**config.mk**
```make
export PLATFORM = asap7
export DESIGN_NAME = counter_run_ctrl
export DESIGN_NICKNAME = d
export VERILOG_FILES = /design/src/rtl/counter_run_ctrl_pkg.sv /design/src/rtl/counter_run_ctrl_switch_debounce.sv /design/src/rtl/counter_run_ctrl.sv
export SDC_FILE = /design/constraint.sdc
export NUM_CORES = 1
export LEC_CHECK = 0
export BUFFER_PORTS_ARGS = -buffer_cell BUFx4_ASAP7_75t_R
export CAP_MARGIN = 10
export CORE_ASPECT_RATIO = 0.7
export CORE_MARGIN = 3
export CORE_UTILIZATION = 50
export CORNER = TC
export DETAILED_ROUTE_END_ITERATION = 8
export GPL_TIMING_DRIVEN = 1
export PLACE_DENSITY = 0.77
export REMOVE_ABC_BUFFERS = 1
export SYNTH_ARGS = -nofsm -noshare
export SYNTH_HDL_FRONTEND = slang
export SYNTH_HIERARCHICAL = 1
export SYNTH_MINIMUM_KEEP_SIZE = 0
export SYNTH_SLANG_ARGS = --single-unit
export TNS_END_PERCENT = 30
```
**constraint.sdc**
```tcl
# times in ps, capacitances in fF
create_clock -name i_Clk -period 690 [get_ports i_Clk]
set_input_delay 34.5 -clock i_Clk [delete_from_list [all_inputs] [get_ports i_Clk]]
set_output_delay 34.5 -clock i_Clk [all_outputs]
set_load 5 [all_outputs]
```
**src/rtl/counter_run_ctrl_pkg.sv**
```systemverilog
// -----------------------------------------------------------------------------
// counter_run_ctrl_pkg
//
// Shared types and constants for the run/pause/clear/speed controller.
//   run_state_t : controller FSM states. The encoding is visible on o_State.
//   SPEED_W     : width of the speed index (speeds 0..3).
//   STATE_W     : width of the FSM state encoding.
//   speed_inc() : advances the speed index. It wraps 3 -> 0 by natural overflow.
//
// Optional feature macro: COUNTER_RUN_CTRL_STEP_EN. The package does not use it.
// The macro is listed here so that every file of the block names it.
// -----------------------------------------------------------------------------
package counter_run_ctrl_pkg;

    localparam int SPEED_W = 2;
    localparam int STATE_W = 2;

    typedef enum logic [STATE_W-1:0] {
        ST_IDLE   = 2'd0,
        ST_RUN    = 2'd1,
        ST_PAUSED = 2'd2,
        ST_CLEAR  = 2'd3
    } run_state_t;

    function automatic logic [SPEED_W-1:0] speed_inc(input logic [SPEED_W-1:0] speed);
        return speed + SPEED_W'(1);
    endfunction

endpackage

```
**src/rtl/counter_run_ctrl_switch_debounce.sv**
```systemverilog
// -----------------------------------------------------------------------------
// switch_debounce
//
// Input path for one raw switch. The path has three stages:
//   1. A 2-FF synchronizer.
//   2. A debouncer. The debounced level follows the synchronized level only
//      after the two have differed for DEBOUNCE_LIMIT consecutive cycles.
//      The counter clears whenever the two levels agree, so shorter glitches
//      never reach the debounced level.
//   3. A registered press strobe. It is one cycle wide and fires on each
//      debounced 0->1 transition.
//
// Ports:
//   i_Clk      in   system clock
//   i_Rst_L    in   asynchronous active-low reset
//   i_Switch   in   raw, asynchronous switch level
//   o_Press    out  one-cycle strobe on each debounced rising edge
//
// Optional feature macro: COUNTER_RUN_CTRL_STEP_EN. This module does not use it.
// -----------------------------------------------------------------------------
module switch_debounce #(
    parameter int DEBOUNCE_LIMIT = 250_000
) (
    input  logic i_Clk,
    input  logic i_Rst_L,
    input  logic i_Switch,
    output logic o_Press
);

    // The counter must reach DEBOUNCE_LIMIT-1. The +1 keeps the width at
    // least 1 bit, even when DEBOUNCE_LIMIT is 1.
    localparam int CNT_W = $clog2(DEBOUNCE_LIMIT + 1);
    localparam logic [CNT_W-1:0] CNT_LAST = CNT_W'(DEBOUNCE_LIMIT - 1);

    logic             sync_0;
    logic             sync_1;
    logic             deb_q;
    logic             deb_d;
    logic [CNT_W-1:0] cnt_q;
    logic             press_q;

    always_ff @(posedge i_Clk or negedge i_Rst_L) begin
        if (!i_Rst_L) begin
            sync_0  <= 1'b0;
            sync_1  <= 1'b0;
            deb_q   <= 1'b0;
            deb_d   <= 1'b0;
            cnt_q   <= '0;
            press_q <= 1'b0;
        end else begin
            sync_0 <= i_Switch;
            sync_1 <= sync_0;

            if (sync_1 == deb_q) begin
                cnt_q <= '0;
            end else if (cnt_q == CNT_LAST) begin
                // This is the DEBOUNCE_LIMIT-th consecutive cycle of disagreement.
                deb_q <= sync_1;
                cnt_q <= '0;
            end else begin
                cnt_q <= cnt_q + CNT_W'(1);
            end

            // The edge register turns the debounced rise into a one-cycle strobe.
            deb_d   <= deb_q;
            press_q <= deb_q & ~deb_d;
        end
    end

    assign o_Press = press_q;

endmodule

```
**src/rtl/counter_run_ctrl.sv**
```systemverilog
// -----------------------------------------------------------------------------
// counter_run_ctrl
//
// Run/pause/clear/speed controller for a 4-bit LED counter.
// Three raw switches are debounced into press strobes, and those strobes
// drive a 4-state FSM:
//   Switch 1 : IDLE -> RUN, RUN <-> PAUSED
//   Switch 2 : any state -> CLEAR. CLEAR lasts one cycle and then returns
//              to IDLE. A Switch 2 press wins over a Switch 1 press in the
//              same cycle.
//   Switch 3 : cycles the speed index 0..3. The tick period is
//              HALF_SECOND >> speed. The prescaler reloads to 0 on the change.
// In RUN, a prescaler counts 0..PERIOD-1 and issues a one-cycle o_Tick each
// time it wraps.
//
// Ports:
//   i_Clk       in   system clock (25 MHz)
//   i_Rst_L     in   asynchronous active-low reset
//   i_Switch_1  in   raw run/pause switch
//   i_Switch_2  in   raw clear switch
//   i_Switch_3  in   raw speed switch
//   o_Tick      out  one-cycle increment strobe
//   o_Clear     out  one-cycle clear strobe. It is high exactly while in CLEAR.
//   o_Speed     out  current speed index
//   o_State     out  FSM state (IDLE=0, RUN=1, PAUSED=2, CLEAR=3)
//
// Optional feature macro: COUNTER_RUN_CTRL_STEP_EN.
//   When it is defined, a Switch 3 press while PAUSED single-steps the
//   counter: it emits exactly one o_Tick on the next cycle, and the speed
//   and prescaler stay unchanged.
//   When it is undefined, Switch 3 always cycles the speed.
// -----------------------------------------------------------------------------
module counter_run_ctrl
    import counter_run_ctrl_pkg::*;
#(
    parameter int DEBOUNCE_LIMIT = 250_000,
    parameter int HALF_SECOND    = 12_500_000
) (
    input  logic               i_Clk,
    input  logic               i_Rst_L,
    input  logic               i_Switch_1,
    input  logic               i_Switch_2,
    input  logic               i_Switch_3,
    output logic               o_Tick,
    output logic               o_Clear,
    output logic [SPEED_W-1:0] o_Speed,
    output logic [STATE_W-1:0] o_State
);

    localparam int PRE_W = $clog2(HALF_SECOND);

    logic press_1;
    logic press_2;
    logic press_3;

    run_state_t         state_q;
    run_state_t         state_next;
    logic [SPEED_W-1:0] speed_q;
    logic [PRE_W-1:0]   presc_q;
    logic [PRE_W-1:0]   presc_last;
    logic               tick_q;
    logic               clear_q;
    logic               speed_cycle;
    logic               step_req;
    logic               run_adv;

    // ---------------------------------------------------------------- inputs
    switch_debounce #(.DEBOUNCE_LIMIT(DEBOUNCE_LIMIT)) u_deb_1 (
        .i_Clk    (i_Clk),
        .i_Rst_L  (i_Rst_L),
        .i_Switch (i_Switch_1),
        .o_Press  (press_1)
    );

    switch_debounce #(.DEBOUNCE_LIMIT(DEBOUNCE_LIMIT)) u_deb_2 (
        .i_Clk    (i_Clk),
        .i_Rst_L  (i_Rst_L),
        .i_Switch (i_Switch_2),
        .o_Press  (press_2)
    );

    switch_debounce #(.DEBOUNCE_LIMIT(DEBOUNCE_LIMIT)) u_deb_3 (
        .i_Clk    (i_Clk),
        .i_Rst_L  (i_Rst_L),
        .i_Switch (i_Switch_3),
        .o_Press  (press_3)
    );

    // ------------------------------------------------------- next-state logic
    always_comb begin
        state_next = state_q;
        if (press_2) begin
            state_next = ST_CLEAR;
        end else begin
            case (state_q)
                ST_IDLE:   if (press_1) state_next = ST_RUN;
                ST_RUN:    if (press_1) state_next = ST_PAUSED;
                ST_PAUSED: if (press_1) state_next = ST_RUN;
                ST_CLEAR:  state_next = ST_IDLE;
                default:   state_next = ST_IDLE;
            endcase
        end
    end

    // Decides what a Switch 3 press does in the current state.
    always_comb begin
        speed_cycle = 1'b0;
        step_req    = 1'b0;
`ifdef COUNTER_RUN_CTRL_STEP_EN
        if (press_3) begin
            if (state_q == ST_PAUSED) begin
                // Step only if the controller stays paused. A simultaneous
                // resume or clear takes precedence.
                step_req = (state_next == ST_PAUSED);
            end else begin
                speed_cycle = 1'b1;
            end
        end
`else
        speed_cycle = press_3;
`endif
    end

    // The prescaler advances only while the controller stays in RUN. On the
    // edge that pauses, it holds, so a later resume continues from there.
    assign run_adv    = (state_q == ST_RUN) && (state_next == ST_RUN);
    assign presc_last = PRE_W'((HALF_SECOND >> speed_q) - 1);

    // ------------------------------------------------------------- registers
    always_ff @(posedge i_Clk or negedge i_Rst_L) begin
        if (!i_Rst_L) begin
            state_q <= ST_IDLE;
            speed_q <= '0;
            presc_q <= '0;
            tick_q  <= 1'b0;
            clear_q <= 1'b0;
        end else begin
            state_q <= state_next;
            clear_q <= (state_next == ST_CLEAR);
            tick_q  <= 1'b0;

            if (speed_cycle) begin
                // A speed change restarts the period, and it suppresses any
                // tick that would have fired on this edge.
                speed_q <= speed_inc(speed_q);
                presc_q <= '0;
            end else if (state_next == ST_IDLE || state_next == ST_CLEAR) begin
                presc_q <= '0;
            end else if (run_adv) begin
                if (presc_q == presc_last) begin
                    presc_q <= '0;
                    tick_q  <= 1'b1;
                end else begin
                    presc_q <= presc_q + PRE_W'(1);
                end
            end

            if (step_req) begin
                tick_q <= 1'b1;
            end
        end
    end

    assign o_Tick  = tick_q;
    assign o_Clear = clear_q;
    assign o_Speed = speed_q;
    assign o_State = state_q;

endmodule
```
==> impl_metrics.toml, run 1 <==
[critical_path]
startpoint_type = "flip-flop"
r2r_setup_slack_ps = 322
timing.reg2reg.worst_path_depth = 6
crit_path_end = "presc_q[22]"
worst-endpoint-required_ps = 751
ff_to_ff_end = "presc_q[22]"
setup.worst_path.start = "o_Speed[0]"
r2r_start = "o_Speed[0]"
setup_crit_end_kind = "flip-flop"
arrival_ps = 430
critical_path_maximum_fanout = 22
timing.setup.critical_path_class = "reg2reg"

[global_route]
first_pass_grt_wire_length_um = 2089
grt_pass1_vias = 4505
globalRouteTotalUtil_pct = 4.480
maximum_number_of_pins_on_one_net_before_global_route_repair = 100
grt_overflow_total = 0

[final_layout]
final_core_util_pct = 57.79
post_route_cells_drive_above_1_share_pct = 21.30
layout-area-overhead-vs-synth_pct = 12.13
num-nets-final = 615
final.fill_count = 732
insertedDiodeCount = 0

[clocking]
post_cts_resized = 0
clock_tree_from_tritoncts = "built"
tritoncts.num_buffers = 9
clk_path_buf_depth = 2
cts_root_buffer = "BUFx4"
clk_pin_slew_worst_paths_ps = 31
ctsHtreeMaxLevel = 3
tritoncts_num_sinks = 99
clk-insertion-delay-late_ps = 70

[route]
via_per_inst = 7.125
drt_drc_violations_left = 0
detailroute.via_count = 4909
postRouteAntennaNets = 0
drt-initial-drc-count = 174
drt_wl_total_um = 1228
drt_first_pass_iters = 4
avgRoutedWirePerCell_um = 1.782

[place]
detailedPlacementHpwl_um = 860.8
gp_congestion = 0.5362
io_buffers = 10
worst_setup_slack_before_clock_tree_synthesis_ps = 330.6

[timing]
slew_headroom_pct = 4.014
clock.fmax_mhz = 2716
setup_viol = 0
worst_clock_skew_ps = 7.114
post-route-worst-setup-slack_ps = 321.8
timing_worst_slew_pin_value_ps = 307.2
final_cycle_utilization_of_the_critical_path_pct = 53.36
fin_tns_setup_ps = 0
period_needed_ps = 368.2
rsz0062_at_grt = "no"
maxSlewViolCount = 0
final-hold-violation-count = 9
fin_worst_hold_slack_ps = -9.145

[power]
seq_power_share_pct = 47.2
power_frac_clock_pct = 46.3
intPower_mw = 0.1369
power_leakage_nw = 57.17
cellPowerDensity_nw_per_um2 = 2488
power.share.combinational_pct = 6.5
net-switching-power_mw = 0.07327
power.switching_fraction_pct = 34.86
totalPowerFinal_mw = 0.2102
ir_worst_vdd_mv = 1.069

[yosys]
synthesis.area_um2 = 75.35
ys_seq_elements = 99
yosysWarnings = 35
synth_async_sr_flop_share_pct = 100.0
synth_cells = 494
synth_area_per_cell_um2 = 0.1525
synth_sequential_area_ratio_pct = 49.81
synth_ff_type = "DFFASRHQNx1"
synthDistinctLibCells = 36

[worst_hold_path]
type_of_the_worst_min_delay_path = "in2async"

[job]
timing.max_cap.violations = 0

[run_status]
violations = "negative hold slack"
outcome = "complete, but fails checks"

[floorplanning]
core.rowCount = 37
core_footprint_um2 = 146.2
initial_utilization_pct = 51.54
design.portCount = 11
full_die_area_um2 = 336.3
vert_die_dim_um = 16.27
fp.dieW_um = 20.67
==> worst min path at each step <==
stage          slack (ps)            from        endpoint
2_1_floorplan          13         i_Rst_L         o_Clear
3_3_place_gp           47  u_deb_2/sync_0  u_deb_2/sync_1
3_5_place_dp           47      i_Switch_1  u_deb_1/sync_0
4_1_cts                 2      i_Switch_1  u_deb_1/sync_0
5_1_grt               0.4      i_Switch_1  u_deb_1/sync_0
6_report               -9         i_Rst_L   u_deb_2/deb_q
==> kinds of logic after synthesis <==
family	Yosys count	share of synthesized area, %
xor gates and xnor gates	21	4.470
buffers and inverters	53	3.541
other	4	0.2322
AOI/OAI and AO/OA	65	10.64
DFF	99	49.81
and+or+nand+nor	252	31.31
==> synth_stat cells (5+ instances only) <==
cell / count / area share [%]
INVx1: 46 / 2.7
XNOR2x2: 7 / 1.5
OR2x2: 14 / 1.6
OA211x2: 6 / 0.93
OA21x2: 7 / 0.95
NAND2x1: 36 / 4.2
AND3x1: 55 / 6.4
NOR2x1: 14 / 1.6
AO21x1: 17 / 2.0
XOR2x2: 14 / 3.0
AND4x1: 10 / 1.4
AOI21x1: 7 / 1.1
OR4x1: 26 / 3.5
OR3x1: 42 / 4.9
AND2x2: 30 / 3.5
NOR3x1: 6 / 1.3
BUFx2: 5 / 0.48
DFFASRHQNx1: 99 / 50
OAI21x1: 14 / 2.2
==> per-stage QoR <==
step           cell area, um2  cells  hold slack [ps]
2_1_floorplan           78.85    582            13.34
3_3_place_gp            82.03    666            46.74
3_5_place_dp            82.03    666            47.14
4_1_cts                 84.42    688            1.682
5_1_grt                 84.49    689           0.3557
6_report                84.49    689           -9.145
==> placed cells by master, fill, tap and decap left out, drive strengths merged, types with 28 or more instances in the layout <==
cell type / Yosys / routed
NAND2: 36 / 36
INV: 46 / 50
DFFASRHQN: 99 / 99
AND3: 58 / 58
TIEHI: 4 / 99
OR4: 29 / 29
OR3: 42 / 42
BUF: 7 / 28
AND2: 31 / 31
==> routing by layer <==
metal / track usage (%) / routed length [um]
M7: 0 / 0
M6: 0 / 0
M5: 0.7480 / 17
M4: 1.381 / 93
M3: 8.784 / 606
M2: 10.77 / 511
==> cell type report <==
type                    instances  area, um2  area share [%]
clock buffers                  11      1.196           1.415
clock inverters                 5     0.7582          0.8973
inverters                      46      2.012           2.381
multi-input cells             338      34.98           41.40
flip-flops and latches         99      37.53           44.42
well taps                      74      2.158           2.554
tie cells                      99      4.330           5.125
repair buffers                 17      1.531           1.812
==> state kept, by name, summed over array words and instances (netlist names), 2 cells and up <==
register	count
u_deb_3/cnt_q	18
u_deb_2/cnt_q	18
u_deb_1/cnt_q	18
o_Speed	2
o_State	2
presc_q	24
==> worst max-delay path: stages (launching register included) <==
cell and delay [ps]:
DFFASRHQNx1 105, INVx1 34, AO21x1 29, OA33x2 41, OR4x1 43, OA31x2 51
OA211x2 56
==> power groups by stage <==
| stage | Sequential [mW] | Combinational, mW | Clock [mW] |
|---|---|---|---|
| after global placement | 0.103 | 0.0129 | 0 |
| after global routing | 0.0993 | 0.0149 | 0.103 |
| final | 0.0992 | 0.0138 | 0.0972 |
| after floorplan | 0.102 | 0.00864 | 0 |
| after detailed placement | 0.103 | 0.0130 | 0 |
| after CTS | 0.0992 | 0.0136 | 0.0991 |
==> repair_timing <==
action                    CTS  global route
hold endpoints to repair    3             1
hold buffers                6             1
setup buffers               0             0
(Power assumes the default switching activity.)
==> inputs of run 2 (changes only) <==
clock period = 360 ps   (was 690 ps; I/O delays follow)
==> impl_metrics.toml, run 2 (synthesis results as in run 1) <==
[critical_path]
timing.setup.critical_path_class = "reg2reg"
worst_path_dominant_cell_family = "simple AND/OR/NAND/NOR gates"
critical_path_maximum_fanout = 16
critPathMaxStageDelay_ps = 87
setup_crit_end_kind = "flip-flop"
arrival_ps = 406
startpoint_type = "flip-flop"
critPathSlowestCell = "DFFASRHQNx1"
worst-endpoint-required_ps = 423
worst_path_most_repeated_cell = "OR4x1"
critical_path_buf_inv_count = 1
crit_chain = "OAI22x1 -> OR4x1 -> OR4x1 -> OR4x1 -> OA31x2 -> BUFx3 -> AND2x2"

[timing]
setup_viol = 0
period_needed_ps = 342.7
slew_headroom_pct = -2.259
final_cycle_utilization_of_the_critical_path_pct = 95.20
worst_clock_skew_ps = 5.163
rsz0062_at_grt = "no"
timing_worst_slew_pin_value_ps = 327.2
clock.fmax_mhz = 2918
maxSlewViolCount = 28
fin_tns_setup_ps = 0
final-hold-violation-count = 0

[global_route]
globalRouteTotalUtil_pct = 4.634
first_pass_grt_wire_length_um = 2150
grt_pass1_vias = 4480
maximum_number_of_pins_on_one_net_before_global_route_repair = 100
grt_overflow_total = 0

[floorplanning]
full_die_area_um2 = 336.3
initial_utilization_pct = 51.54
core_footprint_um2 = 146.2
design.portCount = 11
core.rowCount = 37
fp.dieW_um = 20.67
vert_die_dim_um = 16.27

[route]
m3_routed_wirelength_um = 636
drt_drc_violations_left = 0
drt_first_pass_iters = 4
drt-m2-wl_um = 530
drt_wl_total_um = 1282
avgRoutedWirePerCell_um = 1.834
m4_length_um = 100
via_per_inst = 7.059
detailroute.via_count = 4934
postRouteAntennaNets = 0
drt-initial-drc-count = 180

[final_layout]
multi_input_comb_area_um2 = 34.98
insertedDiodeCount = 0
top_register = "presc_q"
post_route_cells_drive_above_1_share_pct = 22.56
final.fill_count = 735
seq_area_um2 = 37.53
mostFrequentLayoutCells = "DFFASRHQNx1 (99), TIEHIx1 (99), AND3x1 (55)"
layout-area-overhead-vs-synth_pct = 13.45
largest_reg_flops = 24
num-nets-final = 625

[power]
ir_worst_vdd_mv = 2.326
totalPowerFinal_mw = 0.4019
power_frac_clock_pct = 45.9
power_leakage_nw = 58.64
cellPowerDensity_nw_per_um2 = 4702
net-switching-power_mw = 0.1393
power.switching_fraction_pct = 34.66
intPower_mw = 0.2625
power.share.combinational_pct = 6.7
seq_power_share_pct = 47.3

[clocking]
tritoncts.num_buffers = 9
clk_path_buf_depth = 2
cts_root_buffer = "BUFx4"
clk_pin_slew_worst_paths_ps = 30
post-cts-setup-buffers = 0
ctsHtreeMaxLevel = 3
clk-insertion-delay-late_ps = 66
clock_tree_from_tritoncts = "built"
tritoncts_num_sinks = 99

[place]
io_buffers = 10
detailedPlacementHpwl_um = 920.9
gp_congestion = 0.5382

[worst_hold_path]
type_of_the_worst_min_delay_path = "in2async"

[run_status]
outcome = "complete, but fails checks"
violations = "max-slew violations"

[job]
timing.max_cap.violations = 0
-- run 2: cell count changes in the layout (fill, tap and decap cells not counted) --
cell	previous run	this run
BUFx2	8	12
CKINVDCx5p33	0	2
BUFx3	0	6
INVx6	2	1
CKINVDCx6p67	1	0
-- run 2: what timing repair did --
item                                   4_1_cts  5_1_grt
endpoints found under the hold margin       23        4
resized for setup                            0        0
hold buffers                                10        1
-- run 2: worst reg2reg max path, stage by stage (launching register included) --
cell and delay, ps:
DFFASRHQNx1 87, OAI22x1 23, OR4x1 41, OR4x1 46
OR4x1 39, OA31x2 45, BUFx3 36, AND2x2 23
-- run 2: metal layers --
layer	vias up	GRT usage (%)	part of all wire, %
M7	-	0	0
M6	0	0	0
M5	0	0.6649	1.1
M4	17	1.461	7.8
M3	271	9.050	50
M2	2766	11.26	41
M1	1880	-	-
-- run 2: metrics by stage --
step / setup WS (ps) / cell area (um2) / util (%) / cells / hold WS [ps]
detailed placement: 23.97 / 82.55 / 56.47 / 672 / 30.66
floorplan: 1.975 / 78.85 / - / 582 / -3.163
global placement: 30.40 / 82.55 / 56.47 / 672 / 30.64
global route: 8.621 / 85.48 / 58.47 / 699 / 0.4405
CTS: 19.39 / 85.41 / 58.42 / 698 / 2.889
finish: 17.29 / 85.48 / 58.47 / 699 / 0.4326
-- run 2: path summary, 6_finish.rpt --
path | from | end | slack [ps] | cells after the start
worst max-delay path | presc_q[13] | presc_q[2] | 17 | 7
worst min-delay path | i_Rst_L | u_deb_2/cnt_q[15] | 0.4 | 3
worst max register to register | presc_q[13] | presc_q[2] | 17 | 7
worst min register to register | u_deb_2/sync_0 | u_deb_2/sync_1 | 46 | 1
max in group asynchronous | i_Rst_L | u_deb_1/cnt_q[14] | 254 | 3
min in group i_Clk | i_Switch_1 | u_deb_1/sync_0 | 6 | 4
-- run 2: final cells by class --
type / instances / share of cell area, %
sequential: 99 / 43.90
tie: 99 / 5.066
clock inverter: 5 / 1.092
inverter: 46 / 2.354
tap: 74 / 2.524
clock buffer: 11 / 1.399
multi-input combinational: 338 / 40.92
timing repair buffer: 27 / 2.746
-- run 2: power by group through the flow --
stage | logic, mW | registers (mW) | clock network [mW]
floorplan | 0.0165 | 0.196 | 0
global placement | 0.0246 | 0.197 | 0
detailed placement | 0.0248 | 0.197 | 0
CTS | 0.0266 | 0.190 | 0.188
global route | 0.0292 | 0.190 | 0.198
finish | 0.0271 | 0.190 | 0.185
==> inputs of run 3 (changes only) <==
BUFFER_PORTS_ARGS = default   (was -buffer_cell BUFx4_ASAP7_75t_R)
DONT_BUFFER_PORTS = 1   (was default)
==> impl_metrics.toml, run 3 (synthesis results as in run 1) <==
[final_layout]
post_route_cells_drive_above_1_share_pct = 22.68
layout-area-overhead-vs-synth_pct = 12.67
final_core_util_pct = 58.07
num-nets-final = 628
mostFrequentLayoutCells = "DFFASRHQNx1 (99), TIEHIx1 (99), AND3x1 (55)"
final.fill_count = 707
post_layout_nonfiller_instances = 700
largest_reg_flops = 24
final_area_um2 = 84.90
top_register = "presc_q"
insertedDiodeCount = 0

[timing]
final-hold-violation-count = 0
fin_tns_setup_ps = 0
final_cycle_utilization_of_the_critical_path_pct = 97.66
period_needed_ps = 351.6
timing_worst_slew_pin_value_ps = 241.1
slew_headroom_pct = 24.65
maxSlewViolCount = 0
fin_worst_hold_slack_ps = 0.08678
clock.fmax_mhz = 2844
worst_clock_skew_ps = 4.910
setup_viol = 0
rsz0062_at_grt = "no"

[critical_path]
worst_path_dominant_cell_family = "compound AO/OA/AOI/OAI gates"
critPathMaxStageDelay_ps = 95
startpoint_type = "flip-flop"
setup_crit_end_kind = "flip-flop"
path_depth = 7
worst-endpoint-required_ps = 423
critical_path_maximum_fanout = 15
timing.setup.critical_path_class = "reg2reg"
critical_path_buf_inv_count = 2
arrival_ps = 414
critPathSlowestCell = "DFFASRHQNx1"
crit_chain = "INVx1 -> AO21x1 -> OA33x2 -> OR4x1 -> OA31x2 -> BUFx3 -> AND2x2"
timing.reg2reg.worst_path_depth = 7

[route]
detailroute.via_count = 5067
drt_first_pass_iters = 3
via_per_inst = 7.239
avgRoutedWirePerCell_um = 1.860
drt-initial-drc-count = 148
drt_drc_violations_left = 0
postRouteAntennaNets = 0
drt_wl_total_um = 1302

[worst_hold_path]
type_of_the_worst_min_delay_path = "in2async"

[power]
ir_worst_vdd_mv = 2.225
cellPowerDensity_nw_per_um2 = 4471
power_leakage_nw = 58.13

[place]
gp_congestion = 0.5577
placed_cells_incl_taps = 667
io_buffers = 0
postPlaceCellArea_um2 = 81.97
detailedPlacementHpwl_um = 929.5

[floorplanning]
core_footprint_um2 = 146.2
fp.dieW_um = 20.67
full_die_area_um2 = 336.3
core.rowCount = 37
design.portCount = 11
initial_utilization_pct = 51.54
vert_die_dim_um = 16.27

[clocking]
cts_root_buffer = "BUFx4"
clk_path_buf_depth = 2
clock_tree_from_tritoncts = "built"
clk-insertion-delay-late_ps = 67
tritoncts_num_sinks = 99
tritoncts.num_buffers = 9
clk_pin_slew_worst_paths_ps = 29
ctsHtreeMaxLevel = 3

[global_route]
maximum_number_of_pins_on_one_net_before_global_route_repair = 100
globalRouteTotalUtil_pct = 4.698
grt_pass1_vias = 4574
grt_overflow_total = 0
first_pass_grt_wire_length_um = 2162

[run_status]
outcome = "finished clean"

[job]
timing.max_cap.violations = 0
==> run 3: changes by cell type in the layout (fill, tap and decap cells not counted), sizes merged <==
cell     previous run  this run
INV                49        50
BUF                38        40
CKINVDC             2         0
==> run 3: routing by layer <==
metal / vias up / wire length [um] / global-route usage (%)
M1: 1884 / - / -
M6: 0 / 0 / 0
M2: 2884 / 523 / 11.05
M3: 279 / 640 / 9.360
M4: 20 / 122 / 1.587
M5: 0 / 15 / 0.7362
M7: - / 0 / 0
==> run 3: metrics by stage <==
step	total power [mW]	setup slack (ps)
2_1_floorplan	0.2128	1.975
5_1_grt	0.3933	3.825
3_5_place_dp	0.2145	17.95
4_1_cts	0.3813	15.42
3_3_place_gp	0.2141	22.96
6_report	0.3796	8.439
==> run 3: power breakdown <==
| group | leakage [nW] | internal, mW | total, mW | switching, mW |
|---|---|---|---|---|
| Combinational | 42.3 | 0.00871 | 0.0283 | 0.0196 |
| Sequential | 14.2 | 0.186 | 0.190 | 0.00449 |
| Clock | 1.55 | 0.0538 | 0.161 | 0.107 |
==> run 3: path summary, 6_finish.rpt <==
kind	startpoint	endpoint	slack, ps
min in group i_Clk	i_Switch_3	u_deb_3/sync_0	16
max in group asynchronous	i_Rst_L	u_deb_3/cnt_q[2]	273
hold reg to reg	u_deb_1/sync_0	u_deb_1/sync_1	47
setup reg to reg	o_Speed[0]	presc_q[7]	8
setup / recovery	o_Speed[0]	presc_q[7]	8
hold / removal	i_Rst_L	u_deb_2/cnt_q[15]	0.09
==> run 3: final cells by class <==
type / instances / area [um2] / share of cell area, %
sequential: 99 / 37.53 / 44.20
multi-input combinational: 338 / 34.98 / 41.20
tie: 99 / 4.330 / 5.100
timing repair buffer: 30 / 2.552 / 3.005
tap: 74 / 2.158 / 2.542
inverter: 46 / 2.012 / 2.370
clock buffer: 10 / 0.9914 / 1.168
clock inverter: 4 / 0.3499 / 0.4122
==> run 3: worst register-to-register path: cells and delay by family (launching register included) <==
family,cells,stage delay [ps]
compound gates,3,117
flops,1,95
buf+inv,2,71
simple gates,2,67
==> run 3: what timing repair did <==
action	in CTS	in global routing
setup buffers	0	0
hold buffers	18	1
hold endpoints to repair	102	8
